--- src/rtl/alu_seq_pkg.sv ---
// Shared opcodes, FSM encoding and result-flag layout for the ALU op sequencer.
package alu_seq_pkg;

   localparam logic [3:0] OP_NOP       = 4'd0;
   localparam logic [3:0] OP_ADD       = 4'd1;
   localparam logic [3:0] OP_ADD_CARRY = 4'd2;
   localparam logic [3:0] OP_SUB       = 4'd3;
   localparam logic [3:0] OP_INC       = 4'd4;
   localparam logic [3:0] OP_DEC       = 4'd5;
   localparam logic [3:0] OP_AND       = 4'd6;
   localparam logic [3:0] OP_NOT       = 4'd7;
   localparam logic [3:0] OP_ROL       = 4'd8;
   localparam logic [3:0] OP_ROR       = 4'd9;
   localparam logic [3:0] OP_LOAD      = 4'hF;

   localparam int unsigned NUM_FLAGS    = 5;
   localparam int unsigned FLAG_CARRY   = 0;
   localparam int unsigned FLAG_BORROW  = 1;
   localparam int unsigned FLAG_ZERO    = 2;
   localparam int unsigned FLAG_PARITY  = 3;
   localparam int unsigned FLAG_INVALID = 4;

   typedef enum logic [1:0] {
      StIdle = 2'd0,
      StExec = 2'd1,
      StResp = 2'd2
   } state_e;

   function automatic logic [NUM_FLAGS-1:0] pack_flags(input logic invalid, input logic parity,
                                                       input logic zero, input logic borrow,
                                                       input logic carry);
      logic [NUM_FLAGS-1:0] f;
      f               = '0;
      f[FLAG_INVALID] = invalid;
      f[FLAG_PARITY]  = parity;
      f[FLAG_ZERO]    = zero;
      f[FLAG_BORROW]  = borrow;
      f[FLAG_CARRY]   = carry;
      return f;
   endfunction

endpackage

--- src/rtl/alu_seq_regfile.sv ---
// Register file for the sequencer: two asynchronous read ports, one synchronous write port,
// cleared by the asynchronous reset.
module alu_seq_regfile #(
   parameter int unsigned BUS_WIDTH = 8,
   parameter int unsigned NUM_REGS  = 4,
   parameter int unsigned REG_AW    = $clog2(NUM_REGS)
) (
   input  logic                 clk,
   input  logic                 rst,
   input  logic                 we,
   input  logic [REG_AW-1:0]    waddr,
   input  logic [BUS_WIDTH-1:0] wdata,
   input  logic [REG_AW-1:0]    raddr_a,
   output logic [BUS_WIDTH-1:0] rdata_a,
   input  logic [REG_AW-1:0]    raddr_b,
   output logic [BUS_WIDTH-1:0] rdata_b
);

   logic [BUS_WIDTH-1:0] regs_q [NUM_REGS];

   always_ff @(posedge clk or posedge rst) begin
      if (rst) begin
         regs_q <= '{default: '0};
      end else if (we) begin
         regs_q[waddr] <= wdata;
      end
   end

   assign rdata_a = regs_q[raddr_a];
   assign rdata_b = regs_q[raddr_b];

endmodule

--- src/rtl/alu_op_sequencer.sv ---
// Drives one external combinational ALU from a serial instruction stream: IDLE accepts,
// EXEC runs the ALU (or a LOAD) for one cycle and writes back, RESP holds the result.
module alu_op_sequencer
   import alu_seq_pkg::*;
#(
   parameter  int unsigned BUS_WIDTH = 8,
   parameter  int unsigned NUM_REGS  = 4,
   localparam int unsigned REG_AW    = $clog2(NUM_REGS)
) (
   input  logic                 clk,
   input  logic                 rst,
   input  logic                 instr_valid,
   output logic                 instr_ready,
   input  logic [3:0]           instr_opcode,
   input  logic [REG_AW-1:0]    instr_dst,
   input  logic [REG_AW-1:0]    instr_src_a,
   input  logic [REG_AW-1:0]    instr_src_b,
   input  logic [BUS_WIDTH-1:0] instr_imm,
   output logic [3:0]           alu_opcode,
   output logic [BUS_WIDTH-1:0] alu_a,
   output logic [BUS_WIDTH-1:0] alu_b,
   output logic                 alu_carry_in,
   input  logic [BUS_WIDTH-1:0] alu_y,
   input  logic                 alu_carry_out,
   input  logic                 alu_borrow,
   input  logic                 alu_zero,
   input  logic                 alu_parity,
   input  logic                 alu_invalid_op,
   output logic                 res_valid,
   input  logic                 res_ready,
   output logic [BUS_WIDTH-1:0] res_data,
   output logic [NUM_FLAGS-1:0] res_flags,
   output logic [15:0]          done_count
);

   state_e               state_q, state_d;
   logic [3:0]           op_q;
   logic [REG_AW-1:0]    dst_q, src_a_q, src_b_q;
   logic [BUS_WIDTH-1:0] imm_q;
   logic                 latch_en;
   logic                 c_q, c_d;
   logic [BUS_WIDTH-1:0] res_data_q, res_data_d;
   logic [NUM_FLAGS-1:0] res_flags_q, res_flags_d;
   logic [15:0]          done_count_q, done_count_d;

   logic                 rf_we;
   logic [BUS_WIDTH-1:0] rf_wdata;
   logic [BUS_WIDTH-1:0] rd_a, rd_b;

   alu_seq_regfile #(
      .BUS_WIDTH (BUS_WIDTH),
      .NUM_REGS  (NUM_REGS),
      .REG_AW    (REG_AW)
   ) u_regfile (
      .clk     (clk),
      .rst     (rst),
      .we      (rf_we),
      .waddr   (dst_q),
      .wdata   (rf_wdata),
      .raddr_a (src_a_q),
      .rdata_a (rd_a),
      .raddr_b (src_b_q),
      .rdata_b (rd_b)
   );

   always_comb begin
      state_d      = state_q;
      instr_ready  = 1'b0;
      res_valid    = 1'b0;
      latch_en     = 1'b0;
      alu_opcode   = OP_NOP;
      alu_a        = '0;
      alu_b        = '0;
      rf_we        = 1'b0;
      rf_wdata     = '0;
      c_d          = c_q;
      res_data_d   = res_data_q;
      res_flags_d  = res_flags_q;
      done_count_d = done_count_q;

      unique case (state_q)
         StIdle: begin
            instr_ready = ~rst;
            if (instr_valid && instr_ready) begin
               latch_en = 1'b1;
               state_d  = StExec;
            end
         end
         StExec: begin
            state_d = StResp;
            if (op_q == OP_LOAD) begin
               // LOAD bypasses the ALU entirely; flags are derived locally from the immediate.
               rf_we       = 1'b1;
               rf_wdata    = imm_q;
               res_data_d  = imm_q;
               res_flags_d = pack_flags(1'b0, ^imm_q, imm_q == '0, 1'b0, 1'b0);
            end else begin
               alu_opcode = op_q;
               alu_a      = rd_a;
               alu_b      = rd_b;
               if (!alu_invalid_op) begin
                  rf_we       = 1'b1;
                  rf_wdata    = alu_y;
                  res_data_d  = alu_y;
                  res_flags_d = pack_flags(1'b0, alu_parity, alu_zero, alu_borrow,
                                           alu_carry_out);
                  case (op_q)
                     OP_ADD, OP_ADD_CARRY, OP_INC: c_d = alu_carry_out;
                     OP_SUB, OP_DEC:               c_d = alu_borrow;
                     default:                      c_d = c_q;
                  endcase
               end else begin
                  res_data_d  = '0;
                  res_flags_d = pack_flags(1'b1, 1'b0, 1'b0, 1'b0, 1'b0);
               end
            end
         end
         StResp: begin
            res_valid = 1'b1;
            if (res_ready) begin
               done_count_d = done_count_q + 16'd1;
               state_d      = StIdle;
            end
         end
         default: state_d = StIdle;
      endcase
   end

   always_ff @(posedge clk or posedge rst) begin
      if (rst) begin
         state_q      <= StIdle;
         op_q         <= OP_NOP;
         dst_q        <= '0;
         src_a_q      <= '0;
         src_b_q      <= '0;
         imm_q        <= '0;
         c_q          <= 1'b0;
         res_data_q   <= '0;
         res_flags_q  <= '0;
         done_count_q <= '0;
      end else begin
         state_q      <= state_d;
         c_q          <= c_d;
         res_data_q   <= res_data_d;
         res_flags_q  <= res_flags_d;
         done_count_q <= done_count_d;
         if (latch_en) begin
            op_q    <= instr_opcode;
            dst_q   <= instr_dst;
            src_a_q <= instr_src_a;
            src_b_q <= instr_src_b;
            imm_q   <= instr_imm;
         end
      end
   end

   assign alu_carry_in = c_q;
   assign res_data     = res_data_q;
   assign res_flags    = res_flags_q;
   assign done_count   = done_count_q;

endmodule

--- config.mk ---
export PLATFORM = asap7
export DESIGN_NAME = alu_op_sequencer
export DESIGN_NICKNAME = d
export VERILOG_FILES = /design/src/rtl/alu_seq_pkg.sv /design/src/rtl/alu_seq_regfile.sv /design/src/rtl/alu_op_sequencer.sv
export SDC_FILE = /design/constraint.sdc
export NUM_CORES = 1
export LEC_CHECK = 0
export ABC_AREA = 1
export ABC_CLOCK_PERIOD_IN_PS = 440
export BUFFER_PORTS_ARGS = -buffer_cell BUFx2_ASAP7_75t_R
export CORE_AREA = 2.5 2.5 13.2 13.4
export CORNER = BC
export CTS_BUF_LIST = BUFx2_ASAP7_75t_R BUFx4_ASAP7_75t_R BUFx8_ASAP7_75t_R
export CTS_CLUSTER_DIAMETER = 5
export DETAILED_ROUTE_END_ITERATION = 6
export DIE_AREA = 0 0 15.7 15.9
export PLACE_DENSITY = 0.89
export SETUP_SLACK_MARGIN = 30.0
export SLEW_MARGIN = 20
export SYNTH_ARGS = -nofsm -noshare
export SYNTH_HDL_FRONTEND = slang
export SYNTH_SLANG_ARGS = --single-unit
--- constraint.sdc ---
# times in ps, capacitances in fF
create_clock -name clk -period 440 [get_ports clk]
set_input_delay 0 -clock clk [delete_from_list [all_inputs] [get_ports clk]]
set_output_delay 0 -clock clk [all_outputs]
set_load 1 [all_outputs]
==> impl_metrics.py, run 1 <==
metrics = {
    "worst_hold_path": {
        "hp-class": "in -> reg",
    },
    "floorplan": {
        "start_util_pct": 63.9,
        "core_area_sq_um": 112,
        "die_area_sq_um": 250,
        "dieHeight_um": 15.9,
        "rows": 39,
        "io_pins": 87,
        "die_w_um": 15.7,
    },
    "yosys": {
        "ys_seq_elements": 82,
        "netlist_area_sq_um": 71.6,
        "synth_comb_area_leader": "compound AO/OA/AOI/OAI gates",
        "synth-xor-area-share_pct": 4.03,
        "synthAdderAreaFrac_pct": 0,
        "netlist-cell-type-count": 29,
        "synthSimpleGateAreaFrac_pct": 21.6,
        "yosys_warnings": 1,
        "syn_avg_cell_area_sq_um": 0.142,
        "syn_inst": 503,
        "synth-compound-area-share_pct": 24.0,
        "ys_seq_area_share_pct": 43.4,
    },
    "place": {
        "globalplace.congestion": 0.561,
        "numPortBuffers": 86,
        "placed_cells": 725,
        "dp.final_hpwl_um": 1190,
        "placed_area_sq_um": 81.0,
    },
    "power_and_ir_drop": {
        "p_leak_nw": 42.9,
        "max-vdd-ir-drop_uv": 6450,
        "power_density_nw_per_um2": 13000,
    },
    "clocking": {
        "clockBufferDepth": 2,
        "ctsRootBufferMaster": "BUFx4",
        "cts_tree": "done",
        "cts_sinks": 82,
        "post-cts-setup-buffer-count": 0,
        "clk_pin_slew_ps": 20,
        "clock_latency_ps": 49,
        "htree_num_levels": 3,
        "cts_buffers": 9,
        "ctsResizeCount": 0,
    },
    "sta": {
        "timing.final.crit_share_pct": 80.0,
        "min_period_ps": 352,
        "max_slew_margin_pct": 40.2,
        "skew_ps": 3.92,
        "setup_viol": 0,
        "rsz0062_at_grt": "false",
        "fmax_ghz": 2.84,
        "final_hold_viol_count": 0,
        "setup_tns_ps": 0,
        "whs_ps": 1.01,
        "slew_violations": 0,
        "worstMarginPinSlew_ps": 191,
    },
    "routing": {
        "drc": 0,
        "wl_per_cell_um": 2.21,
        "dr.pass1.iters": 4,
        "dr_total_vias": 5849,
        "via_per_inst": 6.92,
        "first_iter_violations": 186,
        "wl_um": 1870,
        "drtAntennaViolNets": 0,
    },
    "job": {
        "drv_cap": 0,
    },
    "worst_setup_path": {
        "cpPeakStageDelay_ps": 99,
        "critPathArrivalTime_ps": 352,
        "cp_slowest_cell": "NAND2x1",
        "cp-end-kind": "output port",
        "startpoint_type": "register",
        "cp.required_ps": 440,
        "timing.critical_path.mode_cell": "NAND2x1",
        "path_cells": "NOR2x2, NAND2x1, NAND2x1, AOI21x1, BUFx2",
        "cp_max_fo": 20,
        "critPathKind": "reg -> out",
    },
    "cells_and_area": {
        "mostFrequentLayoutCells": "BUFx2 (190), AO21x1 (90), DFFASRHQNx1 (82), TIEHIx1 (82), NAND2x1 (67)",
        "nNetsFinal": 797,
        "post-route-util_pct": 80.6,
        "finish.instance_area_sq_um": 90.3,
        "area_growth_syn_to_layout_pct": 26.1,
        "multiInputGateArea_sq_um": 35.5,
        "seqCellArea_sq_um": 31.1,
        "layout.cells.non_filler": 845,
        "final_common_cell": "BUFx2",
        "fillers": 412,
        "n_antenna_cell": 0,
        "drive_gt1_share_pct": 33.5,
    },
    "status": {
        "status": "finished clean",
    },
    "global_route": {
        "grt_max_degree": 61,
        "grt_pass1_vias": 5317,
        "grtUsageTotal_pct": 9.07,
        "grt_pass1_wl_um": 2910,
        "grt-ovfl-total": 0,
    },
}
==> synth_stat cells, drive strengths merged <==
library cell	n	area (sq um)
AOI21	29	3.38
DFFASRHQN	82	31.1
OR2	8	0.700
INV	49	2.20
OA21	6	0.612
XNOR2	2	0.321
BUF	24	2.77
NOR2	49	4.69
AND2	2	0.175
XOR2	16	2.57
NAND3	8	1.28
NAND2	72	6.59
AO22	2	0.262
AND3	15	1.31
OAI21	41	4.78
TIEHI	1	0.0437
AO21	91	7.98
AND4	2	0.204
AOI211	1	0.175
NOR3	3	0.481
==> path summary, 6_finish.rpt <==
path	startpoint	end	slack (ps)	depth (start not counted)
max	op_q[2]$_DFFE_PP0P_	alu_a[4]	88	5
min	alu_invalid_op	res_flags[4]$_DFFE_PP0P_	1	4
max reg2reg	op_q[2]$_DFFE_PP0P_	u_regfile.regs_q[6]$_DFFE_PP0P_	160	6
min reg2reg	u_regfile.regs_q[30]$_DFFE_PP0P_	u_regfile.regs_q[30]$_DFFE_PP0P_	40	1
max in group asynchronous	rst	u_regfile.regs_q[5]$_DFFE_PP0P_	379	5
min in group asynchronous	rst	done_count[0]$_DFFE_PP0P_	4	5
==> layout make-up <==
class / count / area share, %
multi-input cells: 347 / 39.3
flip-flops and latches: 82 / 34.4
repair buffers: 191 / 15.4
tie cells: 82 / 3.97
well taps: 78 / 2.52
inverters: 49 / 2.44
clock buffers: 12 / 1.60
clock inverters: 4 / 0.323
==> routing by layer <==
metal | up-vias | GRT usage, % | share of wire [%] | wire length (um)
M1 | 2077 | - | - | -
M2 | 3076 | 18.6 | 30 | 551
M3 | 623 | 18.9 | 51 | 944
M4 | 73 | 3.92 | 16 | 297
M5 | 0 | 2.71 | 3.8 | 71
M6 | 0 | 0 | 0 | 0
M7 | - | 0 | 0 | 0
==> flip-flops by register name (all words and copies together), names as in the netlist <==
| signal | cells |
|---|---|
| dst_q | 2 |
| u_regfile.regs_q | 32 |
| src_a_q | 2 |
| res_data | 8 |
| src_b_q | 2 |
| res_flags | 5 |
| op_q | 4 |
| state_q | 2 |
| done_count | 16 |
| alu_carry_in | 1 |
| imm_q | 8 |
==> cell families (layout without fill, tap and decap cells) <==
logic type / Yosys count / count (layout)
XOR/XNOR: 18 / 18
buffers and inverters: 73 / 256
flip-flops: 82 / 82
other: 1 / 82
AND/OR/NAND/NOR: 159 / 159
AO/OA/AOI/OAI: 170 / 170
==> power breakdown <==
part	leakage, nW	internal (mW)	total [mW]	switching, mW
logic	32.2	0.240	0.470	0.230
clock network	1.34	0.0838	0.184	0.100
registers	9.39	0.394	0.520	0.126
total	42.9	0.718	1.17	0.456
==> worst max-delay path, delay by kind of cell (launching register included) <==
family	cells	cell delay (ps)
compound gates	1	25
simple gates	3	190
buf+inv	1	19
flops	1	60
==> what timing repair did <==
| item | in CTS | in global routing |
|---|---|---|
| hold buffers | 104 | 0 |
| setup endpoints to repair | 0 | 0 |
| hold endpoints to repair | 93 | 0 |
==> metrics by stage <==
step	power (mW)	setup slack, ps
floorplan	0.860	217
global placement	0.936	160
detailed placement	0.946	153
CTS	1.16	98.4
global route	1.21	75.2
finish	1.17	88.2
Power figures use the tool's default switching activity.
==> inputs of run 2 (changes only) <==
--- a/config.mk
+++ b/config.mk
@@ -5,16 +5,16 @@
 export SDC_FILE = /design/constraint.sdc
 export NUM_CORES = 1
 export LEC_CHECK = 0
-export ABC_AREA = 1
-export ABC_CLOCK_PERIOD_IN_PS = 440
+export ABC_AREA = 0
+export ABC_CLOCK_PERIOD_IN_PS = 290
 export BUFFER_PORTS_ARGS = -buffer_cell BUFx2_ASAP7_75t_R
-export CORE_AREA = 2.5 2.5 13.2 13.4
+export CORE_AREA = 2.5 2.5 13.8 14
 export CORNER = BC
 export CTS_BUF_LIST = BUFx2_ASAP7_75t_R BUFx4_ASAP7_75t_R BUFx8_ASAP7_75t_R
 export CTS_CLUSTER_DIAMETER = 5
 export DETAILED_ROUTE_END_ITERATION = 6
-export DIE_AREA = 0 0 15.7 15.9
-export PLACE_DENSITY = 0.89
+export DIE_AREA = 0 0 16.3 16.5
+export PLACE_DENSITY = 0.79
 export SETUP_SLACK_MARGIN = 30.0
 export SLEW_MARGIN = 20
 export SYNTH_ARGS = -nofsm -noshare
==> constraint.sdc (replaced) <==
# times in ps, capacitances in fF
create_clock -name clk -period 290 [get_ports clk]
set_input_delay 0 -clock clk [delete_from_list [all_inputs] [get_ports clk]]
set_output_delay 0 -clock clk [all_outputs]
set_load 1 [all_outputs]
==> impl_metrics.py, run 2 <==
metrics = {
    "status": {
        "status": "finished clean",
    },
    "global_route": {
        "grt_max_degree": 83,
        "grt_pass1_wl_um": 2520,
        "grt-ovfl-total": 0,
        "grt_pass1_vias": 4766,
        "grtUsageTotal_pct": 7.32,
    },
    "cells_and_area": {
        "drive_gt1_share_pct": 47.0,
        "top_register": "u_regfile.regs_q",
        "area_growth_syn_to_layout_pct": 27.5,
        "largest_register_ffs": 32,
        "layout.cells.non_filler": 793,
        "finish.instance_area_sq_um": 83.9,
        "n_antenna_cell": 0,
        "mostFrequentLayoutCells": "BUFx2 (181), DFFASRHQNx1 (82), TIEHIx1 (82)",
        "nNetsFinal": 741,
        "final_common_cell": "BUFx2",
    },
    "power_and_ir_drop": {
        "power_frac_comb_pct": 44.1,
        "max-vdd-ir-drop_uv": 10700,
        "clkPwrFrac_pct": 13.3,
        "pwr-share-seq_pct": 42.6,
        "power_density_nw_per_um2": 22100,
        "p_leak_nw": 41.8,
        "p_sw_mw": 0.644,
        "switching_share_pct": 34.7,
        "p_int_mw": 1.21,
    },
    "yosys": {
        "ys_seq_elements": 82,
        "yosysMostFrequentCell": "DFFASRHQNx1",
        "netlist-cell-type-count": 28,
        "synthArstFlopShare_pct": 100,
        "ys_seq_area_share_pct": 47.2,
        "yosys_warnings": 1,
        "netlist_area_sq_um": 65.8,
        "synthDominantCellAreaShare_pct": 47.2,
        "synth_flop_cell": "DFFASRHQNx1",
        "syn_inst": 454,
        "yosysTopAreaCell": "DFFASRHQNx1",
        "synth.area.top_cells": "DFFASRHQNx1 (47%), OA21x2 (10%), NAND2x1 (9.6%)",
        "syn_avg_cell_area_sq_um": 0.145,
        "synth_commonest_cells": "DFFASRHQNx1 (82), NAND2x1 (72), OA21x2 (67), INVx1 (65), OA211x2 (32)",
    },
    "routing": {
        "dr_total_vias": 5177,
        "wl_m4_um": 211,
        "drc": 0,
        "wl_um": 1630,
        "via_per_inst": 6.53,
        "drtAntennaViolNets": 0,
        "dr.pass1.iters": 4,
        "drt-m2-wl_um": 522,
        "wl_per_cell_um": 2.06,
        "first_iter_violations": 195,
        "route.m3.wl_um": 833,
    },
    "worst_setup_path": {
        "critPathKind": "reg -> out",
        "r2r-end": "u_regfile.regs_q[9]$_DFFE_PP0P_",
        "cpPeakStageDelay_ps": 62,
        "cp.required_ps": 290,
        "critPathArrivalTime_ps": 255,
        "reg2regPathDepth": 5,
        "r2r_start": "op_q[2]$_DFFE_PP0P_",
        "path_cells": "OR4x2, AND3x2, BUFx3, OA21x2, BUFx2",
        "cp_max_fo": 16,
        "startpoint_type": "register",
        "rrSetupSlack_ps": 39,
        "cp-end-kind": "output port",
        "cp_slowest_cell": "DFFASRHQNx1",
    },
    "clocking": {
        "clk_pin_slew_ps": 19,
        "cts_buffers": 9,
        "clockBufferDepth": 2,
        "ctsRootBufferMaster": "BUFx4",
        "post-cts-setup-buffer-count": 0,
        "htree_num_levels": 3,
        "cts_tree": "done",
        "cts_sinks": 82,
        "clock_latency_ps": 49,
    },
    "sta": {
        "slew_violations": 0,
        "setup_viol": 0,
        "min_period_ps": 255,
        "rsz0062_at_grt": "false",
        "skew_ps": 3.26,
        "fmax_ghz": 3.92,
        "worstMarginPinSlew_ps": 136,
        "timing.final.crit_share_pct": 88.0,
        "setup_tns_ps": 0,
        "final_hold_viol_count": 0,
        "max_slew_margin_pct": 57.6,
    },
    "place": {
        "placed_area_sq_um": 75.5,
        "placed_cells": 682,
        "dp.final_hpwl_um": 1110,
        "numPortBuffers": 86,
        "globalplace.congestion": 0.561,
    },
    "floorplan": {
        "io_pins": 87,
        "die_w_um": 16.3,
        "core_area_sq_um": 124,
        "die_area_sq_um": 269,
        "start_util_pct": 52.9,
        "rows": 41,
        "dieHeight_um": 16.5,
    },
    "worst_hold_path": {
        "hold_depth": 5,
        "hp-start": "instr_dst[0]",
        "hp-class": "in -> reg",
        "hold_path_end": "dst_q[0]$_DFFE_PP0P_",
    },
    "job": {
        "drv_cap": 0,
    },
}
## run 2: routing by layer
layer / global-route usage, % / share of wire [%] / vias to the layer above
M1: - / - / 1923
M2: 14.5 / 32 / 2787
M3: 15.9 / 51 / 390
M4: 2.89 / 13 / 75
M5: 2.27 / 3.9 / 2
M6: 0 / 0 / 0
M7: 0 / 0 / -
## run 2: through the flow
| step | worst slack (ps) | hold slack [ps] | utilization, % | power [mW] |
|---|---|---|---|---|
| floorplan | 71.1 | 2.92 | - | 1.42 |
| global placement | 52.6 | 15.3 | 60.7 | 1.55 |
| detailed placement | 48.2 | 15.9 | 60.7 | 1.56 |
| CTS | 40.3 | 0.00660 | 67.3 | 1.85 |
| global route | 30.0 | 0.0165 | 67.5 | 1.92 |
| finish | 34.7 | 1.60 | 67.5 | 1.86 |
## run 2: cells by family (layout without fill, tap and decap cells)
group	count (synthesis)	in the layout	share of synthesized area, %
flops	82	82	47.2
simple gates	116	116	15.9
other cells	1	82	0.0664
compound gates	138	138	21.9
xor+xnor	23	23	5.67
buf+inv	94	270	9.30
## run 2: worst max-delay path, delay by kind of cell, from the launching register on
family | cells | cell delay, ps
DFF | 1 | 62
AOI/OAI and AO/OA | 1 | 19
buffers and inverters | 2 | 42
and+or+nand+nor | 2 | 75
## run 2: worst max path at each step
stage | start | endpoint | slack, ps | depth (start not counted)
3_5_place_dp | op_q[2]$_DFFE_PP0P_ | u_regfile.regs_q[11]$_DFFE_PP0P_ | 48 | 5
6_report | op_q[2]$_DFFE_PP0P_ | alu_b[6] | 35 | 5
3_3_place_gp | op_q[2]$_DFFE_PP0P_ | u_regfile.regs_q[11]$_DFFE_PP0P_ | 53 | 5
2_1_floorplan | rst | op_q[2]$_DFFE_PP0P_ | 71 | 6
5_1_grt | op_q[2]$_DFFE_PP0P_ | alu_b[6] | 30 | 5
4_1_cts | op_q[2]$_DFFE_PP0P_ | alu_b[6] | 40 | 5
## run 2: timing repair
action | 4_1_cts | 5_1_grt
endpoints found under the setup margin | 16 | 0
endpoints found under the hold margin | 148 | 3
resized for setup | 1 | 0
hold buffers | 92 | 3
## run 2: area by class of cell
type	count	area [sq um]
tie cells	82	3.59
repair buffers	188	13.9
inverters	66	2.92
multi-input cells	277	28.6
clock inverters	6	0.379
flip-flops and latches	82	31.1
well taps	82	2.39
fillers	610	40.4
clock buffers	10	1.09
## run 2: power by group through the flow
stage	registers, mW	clock network, mW	logic, mW
after global placement	0.800	0	0.748
after CTS	0.791	0.246	0.813
after floorplan	0.775	0	0.649
after global routing	0.802	0.259	0.859
final	0.792	0.247	0.819
after detailed placement	0.802	0	0.761
